===== src/rtl/dcmac_seq_pkg.sv =====
// Shared types and default constants for the DCMAC serdes reset sequencer.
//   seq_state_e      : sequencer states
//   NUM_SERDES_LANES : lanes in the serdes clock bundle
//   DEF_*            : default cycle counts and retry limit
//   max3             : largest of three values, used to size the shared counter
package dcmac_seq_pkg;

    localparam int unsigned NUM_SERDES_LANES   = 6;
    localparam int unsigned DEF_RST_CYCLES     = 16;
    localparam int unsigned DEF_TIMEOUT_CYCLES = 65536;
    localparam int unsigned DEF_SETTLE_CYCLES  = 1024;
    localparam int unsigned DEF_MAX_RETRY      = 3;
    localparam int unsigned ATTEMPT_W          = 4;

    typedef enum logic [2:0] {
        IDLE      = 3'd0,
        PWR_WAIT  = 3'd1,
        GT_RST    = 3'd2,
        DONE_WAIT = 3'd3,
        SETTLE    = 3'd4,
        RUN       = 3'd5,
        FAIL      = 3'd6
    } seq_state_e;

    function automatic int unsigned max3(input int unsigned a, input int unsigned b,
                                         input int unsigned c);
        int unsigned m;
        m = (a > b) ? a : b;
        return (m > c) ? m : c;
    endfunction

endpackage


===== src/rtl/dcmac_seq_timer.sv =====
// Loadable down-counter with a registered expired flag.
//   clk, rst_n : clock and async active-low reset
//   load       : load load_val this cycle (takes priority over counting)
//   load_val   : value loaded; the counter then spends load_val+1 cycles before expiring
//   expired    : high while the count is zero
module dcmac_seq_timer #(
    parameter int unsigned WIDTH = 11
) (
    input  logic             clk,
    input  logic             rst_n,
    input  logic             load,
    input  logic [WIDTH-1:0] load_val,
    output logic             expired
);

    logic [WIDTH-1:0] count;

    // Count down to zero and hold; expired tracks the next count value.
    always_ff @(posedge clk or negedge rst_n) begin
        if (!rst_n) begin
            count   <= '0;
            expired <= 1'b1;
        end else if (load) begin
            count   <= load_val;
            expired <= (load_val == '0);
        end else if (count != '0) begin
            count   <= count - WIDTH'(1);
            expired <= (count == WIDTH'(1));
        end
    end

endmodule


===== src/rtl/dcmac_serdes_reset_seq.sv =====
// GT/serdes bring-up sequencer for the DCMAC serdes clock bundle.
//   usrclk, aresetn : clock and async active-low reset
//   start           : 1-cycle start pulse (accepted in IDLE, RUN, FAIL)
//   lane_mask       : enabled lanes, latched on an accepted start
//   gt_pwr_good     : GT power good
//   gt_reset_done   : per-lane GT reset done
//   gt_reset        : GT reset, active-high
//   serdes_rst      : per-lane serdes reset, active-high
//   busy, link_up   : sequence in progress / link running
//   error           : sticky failure flag, cleared by an accepted start
//   attempts        : failed attempts in the current sequence (saturating)
module dcmac_serdes_reset_seq
    import dcmac_seq_pkg::*;
#(
    parameter int unsigned NUM_LANES      = NUM_SERDES_LANES,
    parameter int unsigned RST_CYCLES     = DEF_RST_CYCLES,
    parameter int unsigned TIMEOUT_CYCLES = DEF_TIMEOUT_CYCLES,
    parameter int unsigned SETTLE_CYCLES  = DEF_SETTLE_CYCLES,
    parameter int unsigned MAX_RETRY      = DEF_MAX_RETRY
) (
    input  logic                 usrclk,
    input  logic                 aresetn,
    input  logic                 start,
    input  logic [NUM_LANES-1:0] lane_mask,
    input  logic                 gt_pwr_good,
    input  logic [NUM_LANES-1:0] gt_reset_done,
    output logic                 gt_reset,
    output logic [NUM_LANES-1:0] serdes_rst,
    output logic                 busy,
    output logic                 link_up,
    output logic                 error,
    output logic [ATTEMPT_W-1:0] attempts
);

    localparam int unsigned CNT_MAX = max3(RST_CYCLES, TIMEOUT_CYCLES, SETTLE_CYCLES);
    localparam int unsigned CNT_W   = $clog2(CNT_MAX + 1);
    localparam logic [ATTEMPT_W-1:0] ATT_LIMIT = ATTEMPT_W'(MAX_RETRY);
    localparam logic [ATTEMPT_W-1:0] ATT_SAT   = '1;

    seq_state_e           state_q, state_d;
    logic [NUM_LANES-1:0] mask_q, mask_d;
    logic [ATTEMPT_W-1:0] attempts_d, att_inc;
    logic                 error_d, gt_reset_d, busy_d, link_up_d;
    logic [NUM_LANES-1:0] serdes_rst_d;
    logic                 start_ok, all_done, fail_try;
    logic                 tmr_load, tmr_expired;
    logic [CNT_W-1:0]     tmr_val;

    dcmac_seq_timer #(.WIDTH(CNT_W)) u_timer (
        .clk      (usrclk),
        .rst_n    (aresetn),
        .load     (tmr_load),
        .load_val (tmr_val),
        .expired  (tmr_expired)
    );

    // Next state, bookkeeping and next output values.
    always_comb begin
        state_d    = state_q;
        mask_d     = mask_q;
        attempts_d = attempts;
        error_d    = error;
        fail_try   = 1'b0;
        tmr_val    = '0;
        start_ok   = start && (state_q inside {IDLE, RUN, FAIL});
        all_done   = ((gt_reset_done & mask_q) == mask_q);
        att_inc    = (attempts == ATT_SAT) ? attempts : attempts + ATTEMPT_W'(1);

        if (start_ok) begin
            mask_d     = lane_mask;
            attempts_d = '0;
            error_d    = 1'b0;
            state_d    = (lane_mask == '0) ? FAIL : PWR_WAIT;
        end else if (!gt_pwr_good && !(state_q inside {IDLE, FAIL})) begin
            state_d = PWR_WAIT;
        end else begin
            case (state_q)
                PWR_WAIT:  state_d = GT_RST;
                GT_RST:    if (tmr_expired) state_d = DONE_WAIT;
                // Done is checked before the timeout so a coincident done wins.
                DONE_WAIT: begin
                    if (all_done)         state_d  = SETTLE;
                    else if (tmr_expired) fail_try = 1'b1;
                end
                SETTLE: begin
                    if (!all_done)        fail_try = 1'b1;
                    else if (tmr_expired) state_d  = RUN;
                end
                // Lock loss is a relock, not a failed attempt.
                RUN:       if (!all_done) state_d = GT_RST;
                default:   ;
            endcase
        end

        if (fail_try) begin
            attempts_d = att_inc;
            state_d    = (att_inc >= ATT_LIMIT) ? FAIL : GT_RST;
        end
        if (state_d == FAIL) error_d = 1'b1;

        case (state_d)
            GT_RST:    tmr_val = CNT_W'(RST_CYCLES - 1);
            DONE_WAIT: tmr_val = CNT_W'(TIMEOUT_CYCLES - 1);
            SETTLE:    tmr_val = CNT_W'(SETTLE_CYCLES - 1);
            default:   tmr_val = '0;
        endcase
        tmr_load = (state_d != state_q);

        gt_reset_d   = (state_d == GT_RST);
        link_up_d    = (state_d == RUN);
        busy_d       = !(state_d inside {IDLE, RUN, FAIL});
        serdes_rst_d = (state_d == RUN) ? ~mask_d : '1;
    end

    // State and registered outputs, all updated together.
    always_ff @(posedge usrclk or negedge aresetn) begin
        if (!aresetn) begin
            state_q    <= IDLE;
            mask_q     <= '0;
            attempts   <= '0;
            error      <= 1'b0;
            gt_reset   <= 1'b0;
            serdes_rst <= '1;
            busy       <= 1'b0;
            link_up    <= 1'b0;
        end else begin
            state_q    <= state_d;
            mask_q     <= mask_d;
            attempts   <= attempts_d;
            error      <= error_d;
            gt_reset   <= gt_reset_d;
            serdes_rst <= serdes_rst_d;
            busy       <= busy_d;
            link_up    <= link_up_d;
        end
    end

endmodule


===== config.mk =====
export PLATFORM = asap7
export DESIGN_NAME = dcmac_serdes_reset_seq
export DESIGN_NICKNAME = d
export VERILOG_FILES = /design/src/rtl/dcmac_seq_pkg.sv /design/src/rtl/dcmac_seq_timer.sv /design/src/rtl/dcmac_serdes_reset_seq.sv
export SDC_FILE = /design/constraint.sdc
export NUM_CORES = 1
export LEC_CHECK = 0
export ABC_AREA = 0
export BUFFER_PORTS_ARGS = -buffer_cell BUFx2_ASAP7_75t_R
export CORE_ASPECT_RATIO = 0.75
export CORE_UTILIZATION = 40
export CORNER = TC
export CTS_BUF_LIST = BUFx16f_ASAP7_75t_R
export DETAILED_ROUTE_END_ITERATION = 16
export PLACE_DENSITY = 0.65
export RECOVER_POWER = 100
export SLEW_MARGIN = 20
export SYNTH_ARGS = -nofsm -noshare
export SYNTH_HDL_FRONTEND = slang
export SYNTH_SLANG_ARGS = --single-unit
export TNS_END_PERCENT = 5

===== constraint.sdc =====
# times in ps, capacitances in fF
create_clock -name usrclk -period 950 [get_ports usrclk]
set_input_delay 142.5 -clock usrclk [delete_from_list [all_inputs] [get_ports usrclk]]
set_output_delay 142.5 -clock usrclk [all_outputs]
set_load 2 [all_outputs]

==> run metrics, run 1 <==
status finished clean; Die Area 128 µm²; # diodes 0; CTS root buf BUFx16f; PortBufs 29; clk slew on worst S/H paths 10 ps; Multi-input gate area between 15 and 20 µm²; slowest stage delay, CP 96 ps; M3 global-route usage 10.5%; Worst EP required between 900 and 1000 ps; Die H 10.1 µm; FILL cells 471; startpoint class of the critical path flip-flop; Detail Route Antenna Nets 0; I/O pin count 30; minimum clock period 510 ps; CTS tree done; slew margin rel. a little under two fifths; Hold WS 58.7 ps; HP Class reg2reg; synthesis-to-finish area growth 18.9%; first-pass GRT wire length between 1000 and 1500 µm; Netlist cell types 37; Mapped Area 34.7 µm²; Hold Buf Count CTS 0; CP top delay family compound AO/OA/AOI/OAI gates; DRT Pass-1 Iters 3; vias in the first global route 2,190; Sw Pwr between 0.1 and 0.15 mW; register area 15.5 µm²; GRT Overall Usage between 6 and 7%; clock network fraction of design power 15.5%; Synth Area per Inst about 0.15 µm²; pwr/cell area 8900 mW/mm²; Logic pwr share 56.2%; post-CTS setup buffers 0; final-stage net count 317; FF+latch count, synth 41; Net Sw Frac 39.4%; global route overflow 0; fraction of layout cells with a size suffix above 1 34.2%; Die X-Extent ~13 µm; M2 usage 15.2%; CP Cell Sequence INVx1 > AND4x1 > AO221x1 > OA22x2 > AO21x2 > AOI211x1 > NAND2x1 > OA211x2; Seq pwr share 28.3%; global placer's final weighted congestion 0.537; Clock Path Buffers 2; skew final roughly 2.4 ps; crit share post-route 53.7%; placed inst area just under 40 µm²; max-slew violations 0; HPWL after DPL 463 µm; Buf/Inv on CP 1; largest net degree at the start of global routing 42; WP data arrival 531 ps; Num CTS Buffers 5; vias per inst about 6.7; CTS H-tree lvls 2; Final setup viols 0; critical path class reg2reg; DRC errors left 0; register area share after synthesis 44.8%; starting density of the core 41.4%; row cnt 29; Pwr Total roughly 0.37 mW; worst-margin pin slew a little under 200 ps; Ys Warns 1; peak supply drop around 0.0038 V; Critical Path Fanout Max 10; Max Cap Viol 0; final hold vios 0; core box area 83.7 µm²; drt total wl 622 µm; Post-CTS Resized 0; GRT M4 Usage under 10%; unrepaired setup endpoints after global routing false; GRT Max-Usage Layer M2; CP max stage cell DFFASRHQNx1; Worst setup EP type flip-flop; wire length per cell 1.73 µm; P_leak 28.6 nW; worst skew pair latency 40 ps; setup_tns 0 ps; Final Core Density about half; routed via count 2,417; Cell Int Power 0.222 mW; Starting DRT DRC Count 69; max frequency 1960 MHz; clock sink total 41; Syn Inst Count about 230; Finished Cell Area approximately 41 µm²
==> placed cells by master (no fill, tap or decap), types with 3 or more instances in the layout <==
cell type     n
AND2x2        8
NAND2x1      18
OA21x2       19
AND5x1        3
OR4x1         4
AND4x1        6
OA22x2        4
OA211x2       6
DFFASRHQNx1  41
XNOR2x2      13
AOI21x1       9
OR3x1         5
AO22x2        3
NOR2x1        4
AND3x1       20
AOI211x1      4
OR2x2         5
INVx1        23
AO21x2        4
BUFx16f       5
AO21x1       12
TIEHIx1      41
OAI21x1       3
BUFx2        29
==> through the flow <==
step / setup WS, ps / cells
2_1_floorplan: 498 / 271
3_3_place_gp: 438 / 352
3_5_place_dp: 435 / 352
4_1_cts: 471 / 359
5_1_grt: 421 / 359
6_report: 440 / 359
==> power by group through the flow <==
stage          clock, mW  sequential (mW)  combinational, mW
6_report          0.0569            0.104              0.206
3_5_place_dp           0            0.104              0.208
4_1_cts           0.0578            0.104              0.208
3_3_place_gp           0            0.104              0.206
5_1_grt           0.0589            0.106              0.216
2_1_floorplan          0           0.0962              0.195
==> state kept, by name (all words and copies together), names as in the netlist <==
name / flops
serdes_rst: 6
gt_reset: 1
link_up: 1
u_timer.count: 17
attempts: 4
busy: 1
state_q: 3
u_timer.expired: 1
error: 1
mask_q: 6
==> final cells by class <==
| class | count | area share [%] |
|---|---|---|
| clock inverters | 2 | 0.318 |
| inverters | 25 | 2.76 |
| tie cells | 41 | 4.35 |
| well taps | 58 | 4.10 |
| clock buffers | 5 | 3.89 |
| flip-flops and latches | 41 | 37.7 |
| repair buffers | 29 | 5.13 |
| multi-input cells | 158 | 41.8 |
==> path summary, 6_finish.rpt <==
path,from,end,slack (ps),cells after the start
max in group asynchronous,aresetn,serdes_rst[3]$_DFF_PN1_,721,1
min,u_timer.count[16]$_DFFE_PN0P_,u_timer.count[16]$_DFFE_PN0P_,59,1
min in group asynchronous,aresetn,attempts[2]$_DFFE_PN0P_,136,1
max reg2reg,state_q[2]$_DFF_PN0_,u_timer.count[0]$_DFFE_PN0P_,440,8
min reg2reg,u_timer.count[16]$_DFFE_PN0P_,u_timer.count[16]$_DFFE_PN0P_,59,1
max,state_q[2]$_DFF_PN0_,u_timer.count[0]$_DFFE_PN0P_,440,8
==> routing by layer <==
layer  routed length [µm]  share of wire [%]
M2                    275                 44
M4                     47                7.6
M3                    273                 44
M6                      0                  0
M7                      0                  0
M5                     26                4.2
==> synth_stat cells, drive strengths merged <==
cell        n  area [µm²]
AO221       1       0.146
INV        25        1.17
NOR2        4       0.350
NAND2      18        1.63
BUF         6       0.642
OR5         1       0.117
AO211       2       0.467
OA211       6       0.700
AND5        3       0.350
OAI22       1       0.146
XNOR2      13        2.08
AO21       16        1.46
OAI21       3       0.350
AOI211      4       0.700
AOI21       9        1.05
OR3         5       0.437
DFFASRHQN  41        15.5
XOR2        1       0.160
AND3       20        1.76
AO22        3       0.437
AOI22       1       0.146
OA21       19        1.94
OR2         5       0.437
OR4         4       0.408
AND2        8       0.700
AO32        1       0.117
AND4        6       0.612
OA22        4       0.583
TIEHI       1      0.0437
==> kinds of logic (layout without fill, tap and decap cells) <==
logic type,Yosys count,count (layout),share of synthesized area (%)
xor gates and xnor gates,14,14,6.47
AOI/OAI and AO/OA,70,70,23.7
DFF,41,41,44.8
and+or+nand+nor,74,74,19.6
buffers and inverters,31,61,5.21
other,1,41,0.126
Note: power is estimated with default switching activity, not from simulation.
==> inputs of run 2 (changes only) <==
==> constraint.sdc (replaced) <==
# times in ps, capacitances in fF
create_clock -name usrclk -period 540 [get_ports usrclk]
set_input_delay 81 -clock usrclk [delete_from_list [all_inputs] [get_ports usrclk]]
set_output_delay 81 -clock usrclk [all_outputs]
set_load 2 [all_outputs]
==> run metrics, run 2 (synthesis gave the netlist of run 1 again) <==
status finished clean; Net Sw Frac 39.5%; first-pass GRT wire length 1010 µm; PortBufs 29; DRC errors left 0; number of flip-flops in the largest register 17; core box area about 84 µm²; dpl ws 73.9 ps; # diodes 0; Logic pwr share 56.2%; Die Area roughly 130 µm²; Starting DRT DRC Count 53; Critical Path Fanout Max 10; Post-CTS Resized 0; largest reg by FF count u_timer.count; setup ws final 57.0 ps; post-CTS setup buffers 0; clk slew on worst S/H paths between 10 and 15 ps; max-slew violations 0; CTS root buf BUFx16f; wire length per cell approximately 1.7 µm; global route overflow 0; unrepaired setup endpoints after global routing false; startpoint class of the critical path flip-flop; routed via count 2,379; drt total wl 610 µm; Final setup viols 0; clock network fraction of design power 16.0%; DRT Pass-1 Iters 3; crit share post-route 89.4%; slew margin rel. 39.7%; Worst EP required 562 ps; Clock Path Buffers 2; P_leak 28.9 nW; clock sink total 41; vias per inst 6.59; minimum clock period 483 ps; Max Cap Viol 0; skew final 2.88 ps; WP data arrival 505 ps; worst-margin pin slew 193 ps; Sw Pwr 0.257 mW; Hold WS 58.7 ps; I/O pin count 30; Seq pwr share about 28%; critical path class reg2reg; Num CTS Buffers 5; CTS tree done; routed length on M3 256 µm; Hold Buf Count CTS 0; global placer's final weighted congestion roughly 0.53; Cell Int Power slightly below 0.4 mW; GRT Overall Usage 6.15%; Detail Route Antenna Nets 0; vias in the first global route 2,167; fraction of layout cells with a size suffix above 1 35.0%; starting density of the core 41.4%; synthesis-to-finish area growth 19.5%; M4 wire len ~53 µm; worst skew pair latency 41 ps; peak supply drop roughly 0.0047 V; CTS H-tree lvls 2; WL M2 271 µm; Die X-Extent 12.8 µm; Worst setup EP type flip-flop; largest net degree at the start of global routing 42; HP Class reg2reg; biggest regs u_timer.count (17), mask_q (6), serdes_rst (6); commonest cells after routing, fill and taps aside 41 x DFFASRHQNx1, 41 x TIEHIx1, 30 x BUFx2; final hold vios 0; FILL cells 444; Die H approximately 10 µm; row cnt 29; max frequency 2070 MHz; pwr/cell area 15,700 mW/mm²; HPWL after DPL 450 µm; setup_tns 0 ps; final-stage net count 318
==> run 2: cell count changes in the layout (fill, tap and decap cells not counted), sizes merged <==
cell,change
BUF,+1
INV,+1
==> run 2: metal layers <==
layer  global-route usage [%]  share of wire, %  up-vias
M3                       10.2                42      124
M1                          -                 -      913
M5                       2.76               4.9        0
M4                       1.88               8.7       28
M2                       15.6                44     1314
M7                          0                 0        -
M6                          0                 0        0
==> run 2: path summary, 6_finish.rpt <==
| check | start | to | slack [ps] | depth (start not counted) |
|---|---|---|---|---|
| worst max-delay path | state_q[2]$_DFF_PN0_ | u_timer.count[1]$_DFFE_PN0P_ | 57 | 8 |
| worst min-delay path | u_timer.count[16]$_DFFE_PN0P_ | u_timer.count[16]$_DFFE_PN0P_ | 59 | 1 |
| max in group asynchronous | aresetn | serdes_rst[1]$_DFF_PN1_ | 376 | 1 |
| min in group asynchronous | aresetn | attempts[1]$_DFFE_PN0P_ | 74 | 1 |
| worst max register to register | state_q[2]$_DFF_PN0_ | u_timer.count[1]$_DFFE_PN0P_ | 57 | 8 |
| worst min register to register | u_timer.count[16]$_DFFE_PN0P_ | u_timer.count[16]$_DFFE_PN0P_ | 59 | 1 |
==> run 2: power by group through the flow <==
stage                     logic [mW]  clock network (mW)  registers (mW)
after floorplan                0.343                   0           0.169
after global placement         0.365                   0           0.182
after detailed placement       0.367                   0           0.183
after CTS                      0.369               0.105           0.181
after global routing           0.386               0.108           0.184
final                          0.366               0.104           0.181
==> run 2: through the flow <==
step / cell area, µm² / util [%] / power (mW) / std cells
2_1_floorplan: 36.4 / - / 0.512 / 271
6_report: 41.5 / 49.5 / 0.651 / 361
3_3_place_gp: 39.7 / 47.4 / 0.547 / 353
5_1_grt: 41.5 / 49.5 / 0.678 / 361
4_1_cts: 41.5 / 49.6 / 0.655 / 361
3_5_place_dp: 39.7 / 47.4 / 0.550 / 353
==> run 2: area by class of cell <==
class                   instances  area [µm²]  area share (%)
multi-input cells             158        17.3            41.7
clock buffers                   5        1.60            3.87
flip-flops and latches         41        15.5            37.5
clock inverters                 3       0.219           0.528
well taps                      58        1.69            4.08
tie cells                      41        1.79            4.33
inverters                      25        1.14            2.74
repair buffers                 30        2.19            5.28
==> run 2: worst max-delay path, stage by stage, from the launching register on <==
cell and delay, ps:
DFFASRHQNx1 92, INVx1 42, AND4x1 43, AO221x1 57, OAI22x1 37, OR3x1 41, AOI211x1 60, AND3x1 59
AO22x2 31
==> inputs of run 3 (changes only) <==
--- a/config.mk
+++ b/config.mk
@@ -5,14 +5,13 @@
 export SDC_FILE = /design/constraint.sdc
 export NUM_CORES = 1
 export LEC_CHECK = 0
-export ABC_AREA = 0
+export ABC_AREA = 1
 export BUFFER_PORTS_ARGS = -buffer_cell BUFx2_ASAP7_75t_R
 export CORE_ASPECT_RATIO = 0.75
 export CORE_UTILIZATION = 40
 export CORNER = TC
 export CTS_BUF_LIST = BUFx16f_ASAP7_75t_R
 export DETAILED_ROUTE_END_ITERATION = 16
-export PLACE_DENSITY = 0.65
 export RECOVER_POWER = 100
 export SLEW_MARGIN = 20
 export SYNTH_ARGS = -nofsm -noshare
==> run metrics, run 3 <==
status finished clean; Seq pwr share 23.9%; predominant post-synthesis flop cell DFFASRHQNx1; Starting DRT DRC Count 43; register area share after synthesis 38.4%; Net Sw Frac 48.7%; wire length per cell 1.65 µm; Die Area 146 µm²; worst skew pair latency 41 ps; Hold Buf Count CTS 0; Logic pwr share 60.0%; vias in the first global route 2,429; FF+latch count, synth 41; slew margin rel. 39.1%; Die X-Extent 13.6 µm; cell taking the most area after synthesis DFFASRHQNx1; global placer's final weighted congestion 0.524; clock sink total 41; peak supply drop 0.00322 V; ys async rst share between 90% and 100%; clk slew on worst S/H paths 12 ps; non-filler cells, final 426; fraction of layout cells with a size suffix above 1 a little under a fifth; core box area 96.7 µm²; global route overflow 0; reg2reg setup slack 43 ps; placed inst area 44.9 µm²; reg2reg end u_timer.count[0]$_DFFE_PN0P_; HP Class reg2reg; critical path class reg2reg; Final setup viols 0; Critical Path Fanout Max 16; crit share post-route a little over 90%; Hold WS 64.0 ps; final hold vios 0; Multi-input gate area 21.2 µm²; CTS root buf BUFx16f; row cnt 31; Worst setup EP type flip-flop; register area 15.5 µm²; hold path start u_timer.count[16]$_DFFE_PN0P_; Yosys top cell area share 38.4%; HPWL after DPL 526 µm; CP max stage cell DFFASRHQNx1; startpoint class of the critical path flip-flop; slowest stage delay, CP between 90 and 100 ps; Num CTS Buffers 5; routed via count 2,647; post-CTS setup buffers 0; setup ws final 42.8 ps; # diodes 0; Buf/Inv on CP 2; Die H between 10 and 15 µm; pwr/cell area 15,000 mW/mm²; Placed Cells 418; DRC errors left 0; WP data arrival 515 ps; minimum clock period 497 ps; vias per inst 6.21; unrepaired setup endpoints after global routing false; most common cell after layout, fill and taps aside NOR2x1; CP Cell Sequence NOR2x1 > INVx4 > AOI21x1 > INVx1 > OAI21x1 > NOR2x1 > NAND2x1 > OAI21x1 > NOR2x1 > OAI21x1 > NOR2x2 > AND2x2 > AOI21x1; Ys Warns 1; Sw Pwr 0.343 mW; WHS Endpoint u_timer.count[16]$_DFFE_PN0P_; Final Core Density 48.5%; commonest cells after routing, fill and taps aside 45 x NOR2x1, 41 x DFFASRHQNx1, 41 x TIEHIx1; first-pass GRT wire length ~1200 µm; number of flip-flops in the largest register 17; max frequency 2010 MHz; GRT Overall Usage 6.37%; I/O pin count 30; final-stage net count 379; Worst EP required between 500 and 600 ps; Clock Path Buffers 2; max-slew violations 0; Max Cap Viol 0; Detail Route Antenna Nets 0; FILL cells 517; starting density of the core 41.8%; dpl ws about 59 ps; P_leak 31.5 nW; Finished Cell Area 46.9 µm²; worst reg2reg startpoint state_q[2]$_DFF_PN0_; Pwr Total 0.703 mW; drt total wl 701 µm; Post-CTS Resized 0; Cell Int Power 0.361 mW; worst-margin pin slew 195 ps; largest reg by FF count u_timer.count; CP top delay family simple AND/OR/NAND/NOR gates; clock network fraction of design power 16.1%; Mapped Area 40.5 µm²; biggest regs u_timer.count (17), mask_q (6), serdes_rst (6); synthesis-to-finish area growth 16.0%; synth cell count leaders 44 x NOR2x1, 41 x DFFASRHQNx1, 40 x NAND2x1, 32 x INVx1, 31 x AOI21x1; Synth area leaders DFFASRHQNx1 38%, NOR2x1 9.5%, AOI21x1 8.9%; PortBufs 29; Synth Area per Inst 0.139 µm²; worst hold stages 1; count leader, synth NOR2x1; setup_tns 0 ps; largest net degree at the start of global routing 42; Netlist cell types 31; r2r worst-path depth 13; CTS tree done; CTS H-tree lvls 2; Syn Inst Count just under 300; DRT Pass-1 Iters 2; skew final ~2.7 ps
==> run 3: cell count changes after synthesis, moves of 11 or more <==
cell     delta
OA21x2     -19
AOI21x1    +22
OAI21x1    +19
NAND2x1    +23
NOR2x1     +40
INVx1      +11
==> run 3: final cells by class <==
cell class | instances | area share, %
Clock buffer | 5 | 3.42
Clock inverter | 3 | 1.24
Inverter | 38 | 3.92
Multi-Input combinational cell | 202 | 45.2
Sequential cell | 41 | 33.1
Tap cell | 62 | 3.85
Tie cell | 41 | 3.82
Timing Repair Buffer | 34 | 5.41
==> run 3: worst max-delay path by stage <==
stage | startpoint | end | slack, ps | depth (start not counted)
floorplan | state_q[1]$_DFF_PN0_ | u_timer.count[10]$_DFFE_PN0P_ | 124 | 17
global placement | state_q[2]$_DFF_PN0_ | u_timer.count[5]$_DFFE_PN0P_ | 65 | 13
detailed placement | state_q[2]$_DFF_PN0_ | u_timer.count[7]$_DFFE_PN0P_ | 59 | 13
CTS | state_q[2]$_DFF_PN0_ | u_timer.count[7]$_DFFE_PN0P_ | 63 | 13
global route | state_q[2]$_DFF_PN0_ | u_timer.count[4]$_DFFE_PN0P_ | 26 | 13
finish | state_q[2]$_DFF_PN0_ | u_timer.count[0]$_DFFE_PN0P_ | 43 | 13
==> run 3: kinds of logic (layout without fill, tap and decap cells) <==
family                 count (synthesis)  in the layout  share of synthesized area [%]
flip-flops                            41             41                           38.4
AND/OR/NAND/NOR                      127            127                           30.6
other                                  1             41                          0.108
XOR/XNOR                               8              8                           3.17
AO/OA/AOI/OAI                         67             67                           19.0
buffers and inverters                 48             80                           8.76
==> run 3: power by group through the flow <==
stage	registers [mW]	clock network, mW	logic, mW
floorplan	0.164	0	0.406
global placement	0.170	0	0.421
detailed placement	0.171	0	0.425
CTS	0.169	0.114	0.427
global route	0.172	0.117	0.446
finish	0.168	0.113	0.422
==> run 3: per-layer routing <==
layer	routed length (µm)	vias to the layer above	share of wire [%]	global-route usage [%]
M3	297	116	42	10.4
M5	25	0	3.6	2.30
M6	0	0	0	0
M4	53	26	7.6	1.76
M7	0	-	0	0
M2	325	1469	46	17.0
M1	-	1036	-	-
